## config.mk

```make
export PLATFORM = asap7
export DESIGN_NAME = ofmap_writeback_flat
export DESIGN_NICKNAME = d
export VERILOG_FILES = /design/src/rtl/ofmap_writeback_if.sv /design/src/rtl/ofmap_writeback.sv /design/src/flat_wrapper.sv
export SDC_FILE = /design/constraint.sdc
export NUM_CORES = 1
export LEC_CHECK = 0
export ABC_AREA = 1
export BUFFER_PORTS_ARGS = -buffer_cell BUFx4_ASAP7_75t_R
export CORE_ASPECT_RATIO = 0.9
export CORE_UTILIZATION = 35
export CORNER = TC
export CTS_CLUSTER_DIAMETER = 10
export DETAILED_ROUTE_END_ITERATION = 12
export SLEW_MARGIN = 20
export SYNTH_ARGS = -nofsm -noshare
export SYNTH_HDL_FRONTEND = slang
export SYNTH_SLANG_ARGS = --single-unit
```

## constraint.sdc

```tcl
# times in ps, capacitances in fF
create_clock -name clk -period 767 [get_ports clk]
set_input_delay 76.7 -clock clk [delete_from_list [all_inputs] [get_ports clk]]
set_output_delay 76.7 -clock clk [all_outputs]
set_load 2 [all_outputs]
```

## src/rtl/ofmap_writeback_if.sv

```systemverilog
// DRAM write port of ofmap_writeback: one 32-bit beat with byte address and
// byte enables, transferred on valid && ready.
interface ofmap_writeback_if #(
  parameter int ADDR_W = 16
);
  logic              valid;
  logic              ready;
  logic [31:0]       data;
  logic [ADDR_W-1:0] addr;
  logic [3:0]        strb;

  modport master (output valid, data, addr, strb, input ready);
  modport slave  (input valid, data, addr, strb, output ready);
endinterface

```

## src/rtl/ofmap_writeback.sv

```systemverilog
// Packs post-PPU elements (int8 x4 or raw 32-bit) into DRAM write beats via a
// small FIFO. Optional stats counters enabled by macro OFMAP_WB_STATS_EN.
module ofmap_writeback #(
  parameter int                FIFO_DEPTH = 8,
  parameter int                ADDR_W     = 16,
  parameter logic [ADDR_W-1:0] BASE_ADDR  = '0
) (
  input  logic               clk,
  input  logic               rst,
  input  logic               start,
  input  logic               mode_raw,
  input  logic               in_valid,
  input  logic [31:0]        in_data,
  input  logic               in_last,
  ofmap_writeback_if.master  wr,
  output logic               busy,
  output logic               done,
  output logic               err
`ifdef OFMAP_WB_STATS_EN
  ,
  output logic [15:0]        stat_beats,
  output logic [15:0]        stat_stalls
`endif
);

  localparam int PW = $clog2(FIFO_DEPTH);

  typedef enum logic [1:0] {S_IDLE, S_RUN, S_FLUSH, S_DONE} state_t;

  state_t            state, state_nx;
  logic              raw_q;
  logic [1:0]        pack_cnt;
  logic [23:0]       held;
  logic [ADDR_W-1:0] addr_q;
  logic              err_q;

  logic [35:0]       mem [FIFO_DEPTH];
  logic [PW-1:0]     wr_ptr, rd_ptr;
  logic [PW:0]       count, count_nx;

  logic              start_ok;
  logic              push, push_ok, pop, full;
  logic [31:0]       push_data, merged;
  logic [3:0]        push_strb;

  function automatic logic [3:0] low_mask(input logic [2:0] n);
    low_mask = 4'((5'd1 << n) - 5'd1);
  endfunction

  assign start_ok = start && (state == S_IDLE);
  assign full     = (count == (PW+1)'(FIFO_DEPTH));
  assign pop      = (count != '0) && wr.ready;
  assign push_ok  = push && (!full || pop);
  assign count_nx = count + (PW+1)'(push_ok) - (PW+1)'(pop);

  // Incoming byte dropped into the next free lane of the held bytes.
  assign merged = {8'h00, held} | ({24'h0, in_data[7:0]} << {pack_cnt, 3'b000});

  // NOTE: every output of a combinational block gets a default first, so no
  // path leaves it unassigned and no latch is inferred.
  always_comb begin
    push      = 1'b0;
    push_data = '0;
    push_strb = '0;
    if (state == S_RUN) begin
      if (raw_q) begin
        if (in_valid) begin
          push      = 1'b1;
          push_data = in_data;
          push_strb = 4'hF;
        end
      end else if (in_valid) begin
        if (pack_cnt == 2'd3) begin
          push      = 1'b1;
          push_data = merged;
          push_strb = 4'hF;
        end else if (in_last) begin
          push      = 1'b1;
          push_data = merged;
          push_strb = low_mask({1'b0, pack_cnt} + 3'd1);
        end
      end else if (in_last && (pack_cnt != 2'd0)) begin
        push      = 1'b1;
        push_data = {8'h00, held};
        push_strb = low_mask({1'b0, pack_cnt});
      end
    end
  end

  // NOTE: state registers use non-blocking assignments so every flop samples
  // the pre-edge values regardless of block ordering.
  always_ff @(posedge clk) begin
    if (rst || start_ok || (state == S_RUN && in_last)) begin
      pack_cnt <= 2'd0;
      held     <= '0;
    end else if (state == S_RUN && in_valid && !raw_q) begin
      held     <= (pack_cnt == 2'd3) ? 24'h0 : merged[23:0];
      pack_cnt <= pack_cnt + 2'd1;
    end
  end

  // NOTE: the FIFO storage is not reset; the pointers and count define what is
  // valid, and the head is masked to zero while the FIFO is empty.
  always_ff @(posedge clk) begin
    if (push_ok) mem[wr_ptr] <= {push_strb, push_data};
  end

  always_ff @(posedge clk) begin
    if (rst) begin
      wr_ptr <= '0;
      rd_ptr <= '0;
      count  <= '0;
    end else begin
      if (push_ok) wr_ptr <= wr_ptr + PW'(1);
      if (pop)     rd_ptr <= rd_ptr + PW'(1);
      count <= count_nx;
    end
  end

  always_ff @(posedge clk) begin
    if (rst || start_ok) addr_q <= BASE_ADDR;
    else if (pop)        addr_q <= addr_q + ADDR_W'(4);
  end

  always_ff @(posedge clk) begin
    if (rst || start_ok) err_q <= 1'b0;
    else if ((push && !push_ok) || (state == S_FLUSH && in_valid)) err_q <= 1'b1;
  end

  always_ff @(posedge clk) begin
    if (rst)           raw_q <= 1'b0;
    else if (start_ok) raw_q <= mode_raw;
  end

  always_ff @(posedge clk) begin
    if (rst) state <= S_IDLE;
    else     state <= state_nx;
  end

  // FLUSH ends on the edge that empties the FIFO, so done follows the last pop.
  always_comb begin
    state_nx = state;
    unique case (state)
      S_IDLE:  if (start)              state_nx = S_RUN;
      S_RUN:   if (in_last)            state_nx = S_FLUSH;
      S_FLUSH: if (count_nx == '0)     state_nx = S_DONE;
      S_DONE:                          state_nx = S_IDLE;
      default:                         state_nx = S_IDLE;
    endcase
  end

  assign wr.valid              = (count != '0);
  assign {wr.strb, wr.data}    = wr.valid ? mem[rd_ptr] : 36'h0;
  assign wr.addr               = addr_q;
  assign busy                  = (state == S_RUN) || (state == S_FLUSH);
  assign done                  = (state == S_DONE);
  assign err                   = err_q;

`ifdef OFMAP_WB_STATS_EN
  always_ff @(posedge clk) begin
    if (rst || start_ok) begin
      stat_beats  <= '0;
      stat_stalls <= '0;
    end else begin
      if (pop && stat_beats != 16'hFFFF) stat_beats <= stat_beats + 16'd1;
      if (wr.valid && !wr.ready && stat_stalls != 16'hFFFF)
        stat_stalls <= stat_stalls + 16'd1;
    end
  end
`endif

endmodule
```

## src/flat_wrapper.sv

```systemverilog
// flat-port wrapper written by rule: the top's interface ports become plain ports
module ofmap_writeback_flat 
#(
  parameter int                FIFO_DEPTH = 8,
  parameter int                ADDR_W     = 16,
  parameter logic [ADDR_W-1:0] BASE_ADDR  = '0
)
  (clk, rst, start, mode_raw, in_valid, in_data, in_last, busy, done, err, wr_valid, wr_data, wr_addr, wr_strb, wr_ready);
  ofmap_writeback_if #(.ADDR_W(ADDR_W)) wr_i ();
  input  logic clk;
  input  logic rst;
  input  logic start;
  input  logic mode_raw;
  input  logic in_valid;
  input  logic [31:0] in_data;
  input  logic in_last;
  output logic busy;
  output logic done;
  output logic err;
  output wire logic [$bits(wr_i.valid)-1:0] wr_valid;
  output wire logic [$bits(wr_i.data)-1:0] wr_data;
  output wire logic [$bits(wr_i.addr)-1:0] wr_addr;
  output wire logic [$bits(wr_i.strb)-1:0] wr_strb;
  input wire logic [$bits(wr_i.ready)-1:0] wr_ready;
  assign wr_valid = wr_i.valid;
  assign wr_data = wr_i.data;
  assign wr_addr = wr_i.addr;
  assign wr_strb = wr_i.strb;
  assign wr_i.ready = wr_ready;
  ofmap_writeback #(.FIFO_DEPTH(FIFO_DEPTH), .ADDR_W(ADDR_W), .BASE_ADDR(BASE_ADDR)) u_core (.clk(clk), .rst(rst), .start(start), .mode_raw(mode_raw), .in_valid(in_valid), .in_data(in_data), .in_last(in_last), .wr(wr_i), .busy(busy), .done(done), .err(err));
endmodule
```

Word level (Yosys, flattened, before mapping). Memories as Yosys holds them, arrays and structs flattened. A register that Yosys moved wholly into a read port is not among the register bits. Index checks and enable logic that the tools add are counted.

Bits in registers: 56. RAM bits: 288. Input port bits: 39. Output and inout bits: 56. Word-level logic and storage cells: 84. Memories kept: 1.

Add/sub/neg operators: 9. Equal/unequal tests: 8. Shift operators: 3. Muxes and demuxes: 31. Bitwise gates (word level): 1. Reductions and logical operators: 22.

Memory list: u_core.mem (words 8, width 36, rd ports 1, clocked after memory_dff 1, wr ports 1, RTL line ofmap_writeback.sv:37) `logic [35:0] mem [FIFO_DEPTH];`.

Operators by type and width (number): $mux W32 (6); $mux W24 (2); $mux W36 (1); $or A24 B32 Y32 (1); $shl A8 B5 Y32 (1); $mux W4 (7); $add A16 B3 Y16 const B (1); $logic_and A1 B1 Y1 (9); $mux W1 (9); $pmux W2 S4 (1); $sub A4 B1 Y4 const B (2); $add A3 B1 Y3 const B (2); $eq A2 B2 Y1 const B (3); $mux W2 (3); $mux W3 (2); $logic_or A1 B1 Y1 (5); $add A4 B1 Y4 (1); $eq A4 B4 Y1 const B (1); $logic_not A4 Y1 (1); $ne A2 B2 Y1 const B (2); $reduce_bool A4 Y1 (1); $shl A1 B2 Y4 const A (1); $shl A1 B3 Y4 const A (1); $sub A4 B1 Y4 (1); other kinds (8) (10).

Longest topological paths before layout. Gate-level depths: netlist of run 1.

Depth in word-level cells: 12. Mapped depth: 13. Depth with buffers taken out: 12.

Worst setup path after synthesis of run 1. Ideal clock, no wire load.

Path kind: reg2reg. From: reg u_core.count[2]. To: reg u_core.state[0]. Setup time: 20.8 ps. Arrival: 342.8 ps. Data required time: 746.2 ps. Setup slack: 403.4 ps. Stages on the path, launching flop included: 13. Buffers on the path: 0. Clock period less this slack: 363.6 ps. Cell sequence: DFFHQNx1 INVx1 OR3x2 NAND2x2 NOR2x2 INVx2 AOI211x1 INVx1 FAx1 XOR2x2 AND3x1 OAI21x1 AOI21x1.

Longest elaborated chain between the ends: 9. Elaborated cells between the ends (all ways): 11. Classes of those cells: add/sub: 2; eq/ne: 2; reduce/logical: 7.

Ends and longest elaborated chain: start, declared (RTL line ofmap_writeback.sv:39) `logic [PW:0] count, count_nx;`; start signal, assigned (RTL line ofmap_writeback.sv:116) `count <= count_nx;`; $reduce_bool A4 Y1 (*); via wr_valid (RTL line flat_wrapper.sv:20) `output wire logic [$bits(wr_i.valid)-1:0] wr_valid;`; $logic_and A1 B1 Y1 (*) (RTL line ofmap_writeback.sv:52) `assign pop = (count != '0) && wr.ready;`; $logic_or A1 B1 Y1 (RTL line ofmap_writeback.sv:53) `assign push_ok = push && (!full || pop);`; $logic_and A1 B1 Y1 (RTL line ofmap_writeback.sv:53); $add A4 B1 Y4 (RTL line ofmap_writeback.sv:54) `assign count_nx = count + (PW+1)'(push_ok) - (PW+1)'(pop);`; $sub A4 B1 Y4 (*) (RTL line ofmap_writeback.sv:54); $logic_not A4 Y1 (*) (RTL line ofmap_writeback.sv:146) `S_FLUSH: if (count_nx == '0) state_nx = S_DONE;`; $ne A2 B1 Y1 (no line) (*); $reduce_and A3 Y1 (no line) (*); end signal, assigned (RTL line ofmap_writeback.sv:137) `else state <= state_nx;`; end, declared (RTL line ofmap_writeback.sv:30) `state_t state, state_nx;`.

The timed path passes the listed nets; every way through them passes the cells marked *. A chain may end at the register's enable or synchronous reset.

==> Implementation_results.wiki, run 1 <==
{| class="wikitable"
! Metric !! Value
|-
| Outcome || finished clean
|-
| Number of distinct library cell variants in the gate-level netlist after synthesis || 32
|-
| Utilization after layout || 0.368
|-
| Worst-path clk slew || roughly 16 ps
|-
| Initial drt markers || between 300 and 400
|-
| Wire length of the first global-routing pass || around 8 mm
|-
| Switching power summed over all nets || around 480 uW
|-
| Root Buffer || BUFx8
|-
| Fin crit share || 0.814
|-
| Number of fill cells in the layout || 3182
|-
| Die Footprint || just over 800 sq um
|-
| Insertion delay of the later-clocked pin in the worst-skew pair || approximately 90 ps
|-
| Kind of capture point of the worst setup path || output pin
|-
| Inserted Clock Buffers || 20
|-
| Seq pwr share || 0.417
|-
| Overall power || approximately 1.6 mW
|-
| Routability congestion estimate from global placement || between 0.5 and 0.6
|-
| Via count || between 15000 and 20000
|-
| TritonCTS clock tree || built
|-
| Post-Synthesis Mean Instance Area || ~0.13 sq um
|-
| Count of standard-cell rows || about 90
|-
| Length of the first detailed-routing pass in iterations || 4
|-
| Final hold vios || 0
|-
| Pin count of the biggest net entering global routing || 121
|-
| Final net count || between 1500 and 2000
|-
| Delay of the slowest critical-path stage || between 100 and 150 ps
|-
| Drt via density || 7.69
|-
| Height of the chip || roughly 27 um
|-
| WP data required || a little under 700 ps
|-
| Total GRT Usage || 0.0773
|-
| Remaining DRCs || 0
|-
| Source of the worst register-to-register timing path || u_core.pack_cnt[0]
|-
| Finished Layout Cells || approximately 2100
|-
| Average wire per standard cell || approximately 2.5 um
|-
| Number of clock sinks || around 350
|-
| Cell family contributing the most delay on the critical path || buffers and inverters
|-
| Worst Clk Skew || roughly 9.6 ps
|-
| Cell repeated most along the worst path || AO21x1
|-
| Placeable core region || 689 sq um
|-
| Antenna diodes || 0
|-
| Internal cell power || between 1 and 1.5 mW
|-
| Number of flip-flops and latches in the synthesized netlist || 345
|-
| Aggregate global routing overflow || 0
|-
| Type of the worst setup path || reg -> out
|-
| Fin Setup TNS || 0 ps
|-
| Static leakage || between 200 and 300 nW
|-
| Worst-case headroom to the max-slew limit || 0.306
|-
| Critical-path cell with the highest stage delay || DFFHQNx3
|-
| Routed Antenna Nets || 0
|-
| Post-cts repair resize count || 0
|-
| Drt total wl || 5.29 mm
|-
| Initial Util || 0.353
|-
| Post-Route Hold Slack || between 10 and 15 ps
|-
| Number of warnings reported in the yosys synthesis log || 1
|-
| Summed instance area of the synthesized netlist || around 240 sq um
|-
| Areal power density over the cells || between 6000 and 7000 mW/mm^2
|-
| Max frequency || 1.60 GHz
|-
| Portion of the post-synthesis area used by sequential elements || 0.413
|-
| Clk network pwr share || 0.263
|-
| Cells along the critical path || INVx4, BUFx10, AO21x1, AO21x1, AO21x1, AOI21x1, BUFx4
|-
| Number of instances in the placed design || just over 2000
|-
| Peak supply drop || 2350 uV
|-
| Combinational cell fraction of total power || 0.320
|-
| Signal arrival time at the worst endpoint || ~550 ps
|-
| Largest fanout on the critical path || between 100 and 150
|-
| Launching element type of the critical path || register
|-
| Type of the tightest min-delay check || in -> reg
|-
| Fraction of power spent switching nets || 0.307
|-
| Finish-stage setup viols || 0
|-
| Final Slew Violations || 0
|-
| Area Growth Syn to Fin || 4.01%
|-
| HPWL after detailed placement || roughly 3.2 mm
|-
| Setup repair after global routing missed its margin || no
|-
| Gate count of the mapped netlist || ~1900
|-
| Number of top-level pins || between 90 and 100
|-
| Number of buffers inserted by port buffering || a little over 90
|-
| Source of the worst hold timing path || rst
|-
| Vias in the first global route || between 10000 and 15000
|-
| Transition time of the tightest slew-check pin || 222 ps
|-
| Time the final worst path needs with I/O delays and setup || roughly 620 ps
|-
| Width of the chip || roughly 30 um
|-
| Clock tree buffer depth || 3
|-
| CTS Hold Buffers Added || 0
|-
| Total setup buffers inserted after CTS || 0
|-
| Fraction of final layout cells sized beyond drive strength 1 || 0.245
|-
| Number of H-tree levels || 1
|-
| Buffers and inverters on the worst path || 3
|-
| Max-cap viol count || 0
|}
-- synth_stat cells (all sizes together) --
| master | number | area, sq um |
|---|---|---|
| AO21 | 719 | 66.4 |
| DFFHQN | 345 | 101 |
| NOR2 | 309 | 27.2 |
| BUF | 157 | 18.6 |
| INV | 101 | 4.45 |
| NAND2 | 43 | 3.88 |
| AOI21 | 42 | 4.90 |
| AND3 | 30 | 2.62 |
| AO32 | 28 | 3.27 |
| AND2 | 26 | 2.39 |
| AND4 | 20 | 2.04 |
| OA21 | 13 | 1.33 |
| XOR2 | 10 | 1.60 |
| AOI22 | 7 | 1.02 |
| OA211 | 6 | 0.700 |
| OR3 | 6 | 0.539 |
| NAND3 | 4 | 0.642 |
| NOR3 | 4 | 0.642 |
| OAI21 | 3 | 0.350 |
| OR2 | 2 | 0.175 |
| AOI211 | 1 | 0.175 |
| FA | 1 | 0.204 |
| TIELO | 1 | 0.0437 |
-- path summary, 6_finish.rpt --
kind	cells past startpoint	end	slack, ps
worst max register to register	9	u_core.mem[3][12]	221
worst min register to register	1	u_core.mem[4][32]	51
worst min-delay path	2	u_core.count[1]	12
worst max-delay path	7	wr_data[6]	142
-- power groups by stage --
stage                     clock (mW)  combinational (mW)  sequential [mW]
after CTS                      0.421               0.514            0.660
after floorplan                    0               0.412            0.664
after detailed placement           0               0.512            0.678
final                          0.415               0.506            0.659
after global routing           0.435               0.535            0.662
after global placement             0               0.510            0.677
-- cell families after synthesis --
family,Yosys count,synth area share
AOI/OAI and AO/OA,819,0.320
xor gates and xnor gates,10,0.00658
adders and majority gates,1,0.000838
buffers and inverters,258,0.0945
DFF,345,0.413
other,1,0.000179
and+or+nand+nor,444,0.165
-- routing by layer --
| layer | part of all wire | wire (um) | vias up | global-route usage |
|---|---|---|---|---|
| M7 | 0 | 0 | - | 0 |
| M6 | 0 | 0 | 0 | 0 |
| M5 | 0.022 | 116 | 2 | 0.0119 |
| M4 | 0.073 | 387 | 113 | 0.0143 |
| M3 | 0.48 | 2550 | 773 | 0.158 |
| M2 | 0.42 | 2240 | 8991 | 0.190 |
| M1 | - | - | 6322 | - |
-- cell type report --
| cell class | instances | area (sq um) | area share |
|---|---|---|---|
| multi-input combinational | 1274 | 120 | 0.474 |
| inverter | 101 | 4.51 | 0.0178 |
| timing repair buffer | 117 | 12.9 | 0.0510 |
| tie | 2 | 0.0875 | 0.000345 |
| clock buffer | 32 | 8.22 | 0.0324 |
| clock inverter | 4 | 0.350 | 0.00138 |
| tap | 231 | 6.74 | 0.0266 |
| sequential | 345 | 101 | 0.397 |
-- cell usage in the layout, fill, tap and decap left out, types with 5 or more instances in the layout --
master | Yosys | routed
XOR2x2 | 10 | 10
INVx1 | 99 | 97
AO21x1 | 482 | 482
NOR2x1 | 306 | 306
NAND2x1 | 41 | 41
AOI22x1 | 7 | 7
AO32x1 | 28 | 28
AND2x2 | 24 | 24
OA211x2 | 6 | 6
AO21x2 | 237 | 237
BUFx3 | 24 | 16
BUFx4 | 0 | 92
AND3x1 | 30 | 30
OA21x2 | 13 | 13
BUFx16f | 0 | 22
AOI21x1 | 42 | 42
DFFHQNx1 | 345 | 343
OR3x1 | 5 | 5
AND4x1 | 20 | 20
-- flip-flops by register name, summed over array words and instances, names as in the netlist, named ones only --
register         flops
u_core.held         24
u_core.raw_q         1
u_core.mem         288
u_core.rd_ptr        3
u_core.wr_ptr        3
u_core.count         4
u_core.pack_cnt      2
u_core.wr.addr      14
u_core.state         2
u_core.err           1
-- metrics by stage --
step	instance area [sq um]	setup WS, ps
floorplan	244	403
finish	254	142
CTS	252	161
global placement	244	260
global route	254	122
detailed placement	244	257
No activity file was read; power rests on OpenSTA's default activity.
==> inputs of run 2 (changes only) <==
==> constraint.sdc (replaced) <==
# times in ps, capacitances in fF
create_clock -name clk -period 590 [get_ports clk]
set_input_delay 59 -clock clk [delete_from_list [all_inputs] [get_ports clk]]
set_output_delay 59 -clock clk [all_outputs]
set_load 2 [all_outputs]
==> Implementation_results.wiki, run 2 (same netlist as run 1, synthesis figures left out) <==
{| class="wikitable"
! Metric !! Value
|-
| Outcome || finished clean
|-
| Drt total wl || 5.36 mm (+1.3%)
|-
| Max reg flops || 288 (unchanged)
|-
| Max-cap viol count || 0 (unchanged)
|-
| Fin crit share || 0.922
|-
| WP data required || 531 ps (-159 ps)
|-
| Overall power || 2.06 mW (+31%)
|-
| Final net count || 1900 (-0.053%)
|-
| Cell repeated most along the worst path || AO21x1
|-
| TritonCTS clock tree || built
|-
| Routability congestion estimate from global placement || 0.544 (+0.35%)
|-
| Seq pwr share || 0.410 (-0.007)
|-
| Type of the worst setup path || reg -> out
|-
| Antenna diodes || 0 (unchanged)
|-
| M3 wire length || 2.54 mm (about the same)
|-
| Vias in the first global route || 14800 (+0.53%)
|-
| Reg-to-reg endpoint || u_core.mem[7][17]
|-
| Via count || 16200 (-0.15%)
|-
| Length of the first detailed-routing pass in iterations || 4 (unchanged)
|-
| Setup slack, reg-to-reg || 108 ps (-113 ps)
|-
| Inserted Clock Buffers || 20 (unchanged)
|-
| Aggregate global routing overflow || 0 (unchanged)
|-
| Total setup buffers inserted after CTS || 0 (unchanged)
|-
| Placeable core region || 689 sq um (unchanged)
|-
| Delay of the slowest critical-path stage || 108 ps (-23 ps)
|-
| Wire length of the first global-routing pass || 8.12 mm (+0.42%)
|-
| Max frequency || ~1.8 GHz
|-
| Average wire per standard cell || 2.55 um (+1.3%)
|-
| Transition time of the tightest slew-check pin || 246 ps (+23.7 ps)
|-
| Wire length the detailed router placed on M2 || 2.31 mm (+3.1%)
|-
| Count of standard-cell rows || 92 (unchanged)
|-
| Final hold vios || 0 (unchanged)
|-
| Source of the worst hold timing path || rst
|-
| Switching power summed over all nets || 638 uW (+31%)
|-
| Number of buffers inserted by port buffering || 92 (unchanged)
|-
| Final Slew Violations || 0 (unchanged)
|-
| Time the final worst path needs with I/O delays and setup || 544 ps
|-
| Cells along the critical path || INVx2, BUFx6f, AO21x1, AO21x1, AO21x1, AOI21x1, BUFx4
|-
| Post-cts repair resize count || 0 (unchanged)
|-
| Critical-path cell with the highest stage delay || DFFHQNx2
|-
| Remaining DRCs || 0 (unchanged)
|-
| Kind of capture point of the worst setup path || output pin
|-
| Static leakage || 249 nW (-0.94%)
|-
| Finished Layout Cells || 2105 (-0.047%)
|-
| Number of top-level pins || 95 (unchanged)
|-
| CTS Hold Buffers Added || 1 (+1)
|-
| Post-Route Hold Slack || 9.75 ps (-2.50 ps)
|-
| Setup repair after global routing missed its margin || no
|-
| Worst-path clk slew || 17 ps (about the same)
|-
| Peak supply drop || 2700 uV (+15%)
|-
| Clk network pwr share || 0.267 (+0.004)
|-
| Finish-stage setup viols || 0 (unchanged)
|-
| Highest-count cells in the layout ignoring fill and taps || AO21x1 (482), DFFHQNx1 (343), NOR2x1 (306), AO21x2 (237), INVx1 (97)
|-
| Worst-case headroom to the max-slew limit || 0.232 (-0.0741)
|-
| Fin Setup TNS || 0 ps (unchanged)
|-
| Insertion delay of the later-clocked pin in the worst-skew pair || 91 ps (about the same)
|-
| Routed Antenna Nets || 0 (unchanged)
|-
| Height of the chip || 27.0 um (unchanged)
|-
| Largest register by flop count || u_core.mem
|-
| Area Growth Syn to Fin || 3.95% (about the same)
|-
| Type of the tightest min-delay check || in -> reg
|-
| Initial Util || 0.353 (unchanged)
|-
| Internal cell power || 1.42 mW (+30%)
|-
| Areal power density over the cells || 8140 mW/mm^2 (+31%)
|-
| Clock tree buffer depth || 3 (unchanged)
|-
| Pin count of the biggest net entering global routing || 145 (+20%)
|-
| Number of H-tree levels || 1 (unchanged)
|-
| Largest fanout on the critical path || 42 (-65%)
|-
| Worst Clk Skew || 9.31 ps (-0.280 ps)
|-
| Worst Hold End || u_core.count[0]
|-
| Source of the worst register-to-register timing path || u_core.pack_cnt[0]
|-
| Number of clock sinks || 345 (unchanged)
|-
| HPWL after detailed placement || 3.22 mm (-0.30%)
|-
| Number of instances in the placed design || 2068 (+0.097%)
|-
| Signal arrival time at the worst endpoint || 485 ps (-63 ps)
|-
| Combinational cell fraction of total power || 0.323 (+0.003)
|-
| Total GRT Usage || 0.0780 (+0.000759)
|-
| Hold Path Depth || 3 (+1)
|-
| Initial drt markers || 415 (+6.1%)
|-
| Launching element type of the critical path || register
|-
| Worst Reg2Reg Path Length in Cells || 9 (unchanged)
|-
| Width of the chip || 29.8 um (unchanged)
|-
| Fraction of final layout cells sized beyond drive strength 1 || 0.244 (-0.000403)
|-
| Commonest non-fill, non-tap cell in the layout || AO21x1
|-
| DR WL M4 || 375 um (-3.1%)
|-
| Die Footprint || 806 sq um (unchanged)
|-
| Uppermost routed layer || M5
|-
| Drt via density || 7.69 (-0.10%)
|-
| Fraction of power spent switching nets || 0.309 (+0.00231)
|-
| Root Buffer || BUFx8
|}
[run 2: changes by cell type in the layout (fill, tap and decap cells not counted), sizes merged]
cell	previous run	this run
CKINVDC	0	2
BUF	149	148
INV	105	103
[run 2: layout make-up]
type,instances,area (sq um)
tie cells,2,0.0875
repair buffers,116,12.2
clock inverters,4,0.904
multi-input cells,1274,120
fillers,3176,436
flip-flops and latches,345,101
clock buffers,32,8.25
well taps,231,6.74
inverters,101,4.51
[run 2: worst max-delay path, delay by kind of cell, from the launching register on]
family / cells / cell delay, ps
flip-flops: 1 / 108
AO/OA/AOI/OAI: 4 / 95
buffers and inverters: 3 / 176
[run 2: worst max-delay path by stage]
stage,from,endpoint
floorplan,u_core.count[2],u_core.state[0]
global placement,u_core.pack_cnt[0],u_core.mem[1][18]
detailed placement,u_core.pack_cnt[0],u_core.mem[1][13]
CTS,register,wr_data[24]
global route,register,wr_data[20]
finish,register,wr_data[20]
[run 2: power by group through the flow]
stage                     logic (mW)  registers (mW)  clock network, mW
after CTS                      0.675           0.848              0.557
final                          0.666           0.846              0.550
after global placement         0.670           0.871                  0
after detailed placement       0.673           0.871                  0
after global routing           0.702           0.849              0.575
after floorplan                0.535           0.863                  0
[run 2: per-stage QoR]
step,util,worst slack (ps),cell area (sq um)
final,0.367,46.0,253
after global routing,0.367,18.7,253
after CTS,0.367,36.3,253
after detailed placement,0.354,133,244
after global placement,0.354,138,244
after floorplan,-,226,244
[run 2: routing by layer]
metal	GRT usage	up-vias
M1	-	6320
M2	0.193	8955
M3	0.158	800
M4	0.0144	102
M5	0.0129	0
M6	0	0
M7	0	-
==> inputs of run 3 (changes only) <==
--- a/config.mk
+++ b/config.mk
@@ -8,6 +8,7 @@
 export ABC_AREA = 1
 export BUFFER_PORTS_ARGS = -buffer_cell BUFx4_ASAP7_75t_R
 export CORE_ASPECT_RATIO = 0.9
+export CORE_MARGIN = 1
 export CORE_UTILIZATION = 35
 export CORNER = TC
 export CTS_CLUSTER_DIAMETER = 10
==> constraint.sdc (replaced) <==
# times in ps, capacitances in fF
create_clock -name clk -period 631 [get_ports clk]
set_input_delay 63.1 -clock clk [delete_from_list [all_inputs] [get_ports clk]]
set_output_delay 63.1 -clock clk [all_outputs]
set_load 2 [all_outputs]
==> Implementation_results.wiki, run 3 (same netlist as run 1, synthesis figures left out) <==
{| class="wikitable"
! Metric !! Value
|-
| Routability congestion estimate from global placement || 0.556 (+2.4%)
|-
| Time the final worst path needs with I/O delays and setup || between 500 and 600 ps
|-
| Vias in the first global route || 14900 (+1.0%)
|-
| Fin Setup TNS || 0 ps (unchanged)
|-
| Kind of capture point of the worst setup path || output pin
|-
| Cells along the critical path || INVx4, BUFx6f, AO21x1, AO21x1, AO21x1, AOI21x1, BUFx4
|-
| Height of the chip || 27.0 um (unchanged)
|-
| Number of buffers inserted by port buffering || 92 (unchanged)
|-
| Max reg flops || 288 (unchanged)
|-
| Root Buffer || BUFx8
|-
| Cell repeated most along the worst path || AO21x1
|-
| Drt total wl || 5.30 mm (-1.0%)
|-
| Setup repair after global routing missed its margin || no
|-
| Post-cts repair resize count || 0 (unchanged)
|-
| CTS Hold Buffers Added || 1 (unchanged)
|-
| Width of the chip || 29.8 um (unchanged)
|-
| Total setup buffers inserted after CTS || 0 (unchanged)
|-
| Delay of the slowest critical-path stage || 80 ps (-29 ps)
|-
| Post-Route Hold Slack || 12.7 ps (+2.99 ps)
|-
| Highest-count cells in the layout ignoring fill and taps || AO21x1 (482), DFFHQNx1 (343), NOR2x1 (306), AO21x2 (237), INVx1 (97)
|-
| Aggregate global routing overflow || 0 (unchanged)
|-
| Max-cap viol count || 0 (unchanged)
|-
| Static leakage || 248 nW (-0.22%)
|-
| Finish-stage setup viols || 0 (unchanged)
|-
| Worst Clk Skew || 10.2 ps (+0.931 ps)
|-
| Die Footprint || 806 sq um (unchanged)
|-
| Number of H-tree levels || 1 (unchanged)
|-
| Type of the worst setup path || reg -> out
|-
| Outcome || finished clean
|-
| WP data required || 568 ps (+37 ps)
|-
| Largest register by flop count || u_core.mem
|-
| Final Slew Violations || 0 (unchanged)
|-
| Via count || 16200 (+0.11%)
|-
| Routed Antenna Nets || 0 (unchanged)
|-
| Number of clock sinks || 345 (unchanged)
|-
| Total GRT Usage || 0.0772 (-0.000800)
|-
| Initial drt markers || 339 (-18%)
|-
| Launching element type of the critical path || register
|-
| Worst-case headroom to the max-slew limit || 0.224 (-0.00755)
|-
| Remaining DRCs || 0 (unchanged)
|-
| Length of the first detailed-routing pass in iterations || 4 (unchanged)
|-
| Inserted Clock Buffers || 20 (unchanged)
|-
| Fraction of final layout cells sized beyond drive strength 1 || 0.245 (+0.000403)
|-
| Insertion delay of the later-clocked pin in the worst-skew pair || 92 ps (about the same)
|-
| Signal arrival time at the worst endpoint || 458 ps (-27 ps)
|-
| TritonCTS clock tree || built
|-
| Setup slack, reg-to-reg || 131 ps (+23 ps)
|-
| Number of fill cells in the layout || 3167 (-0.28%)
|-
| Wire length of the first global-routing pass || 8.09 mm (-0.46%)
|-
| HPWL after detailed placement || 3.24 mm (+0.54%)
|-
| Final hold vios || 0 (unchanged)
|-
| Largest fanout on the critical path || 90 (+110%)
|-
| Pin count of the biggest net entering global routing || 145 (unchanged)
|-
| Fin crit share || 0.826
|-
| Final net count || 1902 (+0.11%)
|-
| Antenna diodes || 0 (unchanged)
|-
| Peak supply drop || 3320 uV (+23%)
|-
| Number of top-level pins || 95 (unchanged)
|-
| Areal power density over the cells || 7620 mW/mm^2 (-6.4%)
|-
| Placeable core region || 689 sq um (unchanged)
|-
| Count of standard-cell rows || 92 (unchanged)
|-
| Max frequency || roughly 1.9 GHz
|-
| Drt via density || 7.69 (about the same)
|-
| Transition time of the tightest slew-check pin || 248 ps (+2.42 ps)
|-
| Critical-path cell with the highest stage delay || INVx4
|-
| Average wire per standard cell || 2.52 um (-1.1%)
|-
| Commonest non-fill, non-tap cell in the layout || AO21x1
|-
| Clock tree buffer depth || 3 (unchanged)
|-
| Initial Util || 0.353 (unchanged)
|-
| Worst-path clk slew || 17 ps (about the same)
|-
| Area Growth Syn to Fin || 3.83%
|-
| Type of the tightest min-delay check || in -> reg
|}
==> run 3: cell types whose count changed in the layout (fill, tap and decap cells not counted), moves of 2 or more <==
cell and change:
BUFx3 +7, BUFx6f -5, BUFx2 +4, BUFx4f -3, BUFx10 -2
==> run 3: final cells by class <==
type / count / area (sq um) / area share
Tap cell: 231 / 6.74 / 0.0266
Inverter: 101 / 4.51 / 0.0178
Clock buffer: 32 / 8.22 / 0.0325
Multi-Input combinational cell: 1274 / 120 / 0.474
Tie cell: 2 / 0.0875 / 0.000346
Sequential cell: 345 / 101 / 0.398
Timing Repair Buffer: 118 / 12.1 / 0.0476
Clock inverter: 3 / 0.773 / 0.00305
==> run 3: power by group <==
part / internal (mW) / total (mW) / switching (mW)
combinational: 0.307 / 0.626 / 0.319
sequential: 0.749 / 0.789 / 0.0401
clock: 0.276 / 0.512 / 0.236
==> run 3: per-stage QoR <==
stage	instances	utilization	power [mW]	setup slack (ps)	area, sq um
2_1_floorplan	1879	-	1.31	267	244
6_report	2106	0.367	1.93	110	253
4_1_cts	2106	0.367	1.94	110	253
3_3_place_gp	2070	0.354	1.44	153	244
5_1_grt	2106	0.367	1.99	89.9	253
3_5_place_dp	2070	0.354	1.44	143	244
==> run 3: final timing paths <==
check,startpoint,endpoint,cells past startpoint
max,register,wr_data[15],7
min,mode_raw,u_core.raw_q,2
max reg2reg,u_core.pack_cnt[0],u_core.mem[7][17],9
min reg2reg,u_core.mem[3][32],u_core.mem[3][32],1
==> run 3: critical path: cells and delay by family (launching register included) <==
| kind | cells | cell delay, ps |
|---|---|---|
| AO/OA/AOI/OAI | 4 | 81 |
| buffers and inverters | 3 | 183 |
| flip-flops | 1 | 76 |
==> run 3: per-layer routing <==
layer | GRT usage | routed length (um) | part of all wire
M7 | 0 | 0 | 0
M6 | 0 | 0 | 0
M5 | 0.0146 | 148 | 0.028
M4 | 0.0126 | 383 | 0.072
M3 | 0.158 | 2540 | 0.48
M2 | 0.190 | 2230 | 0.42
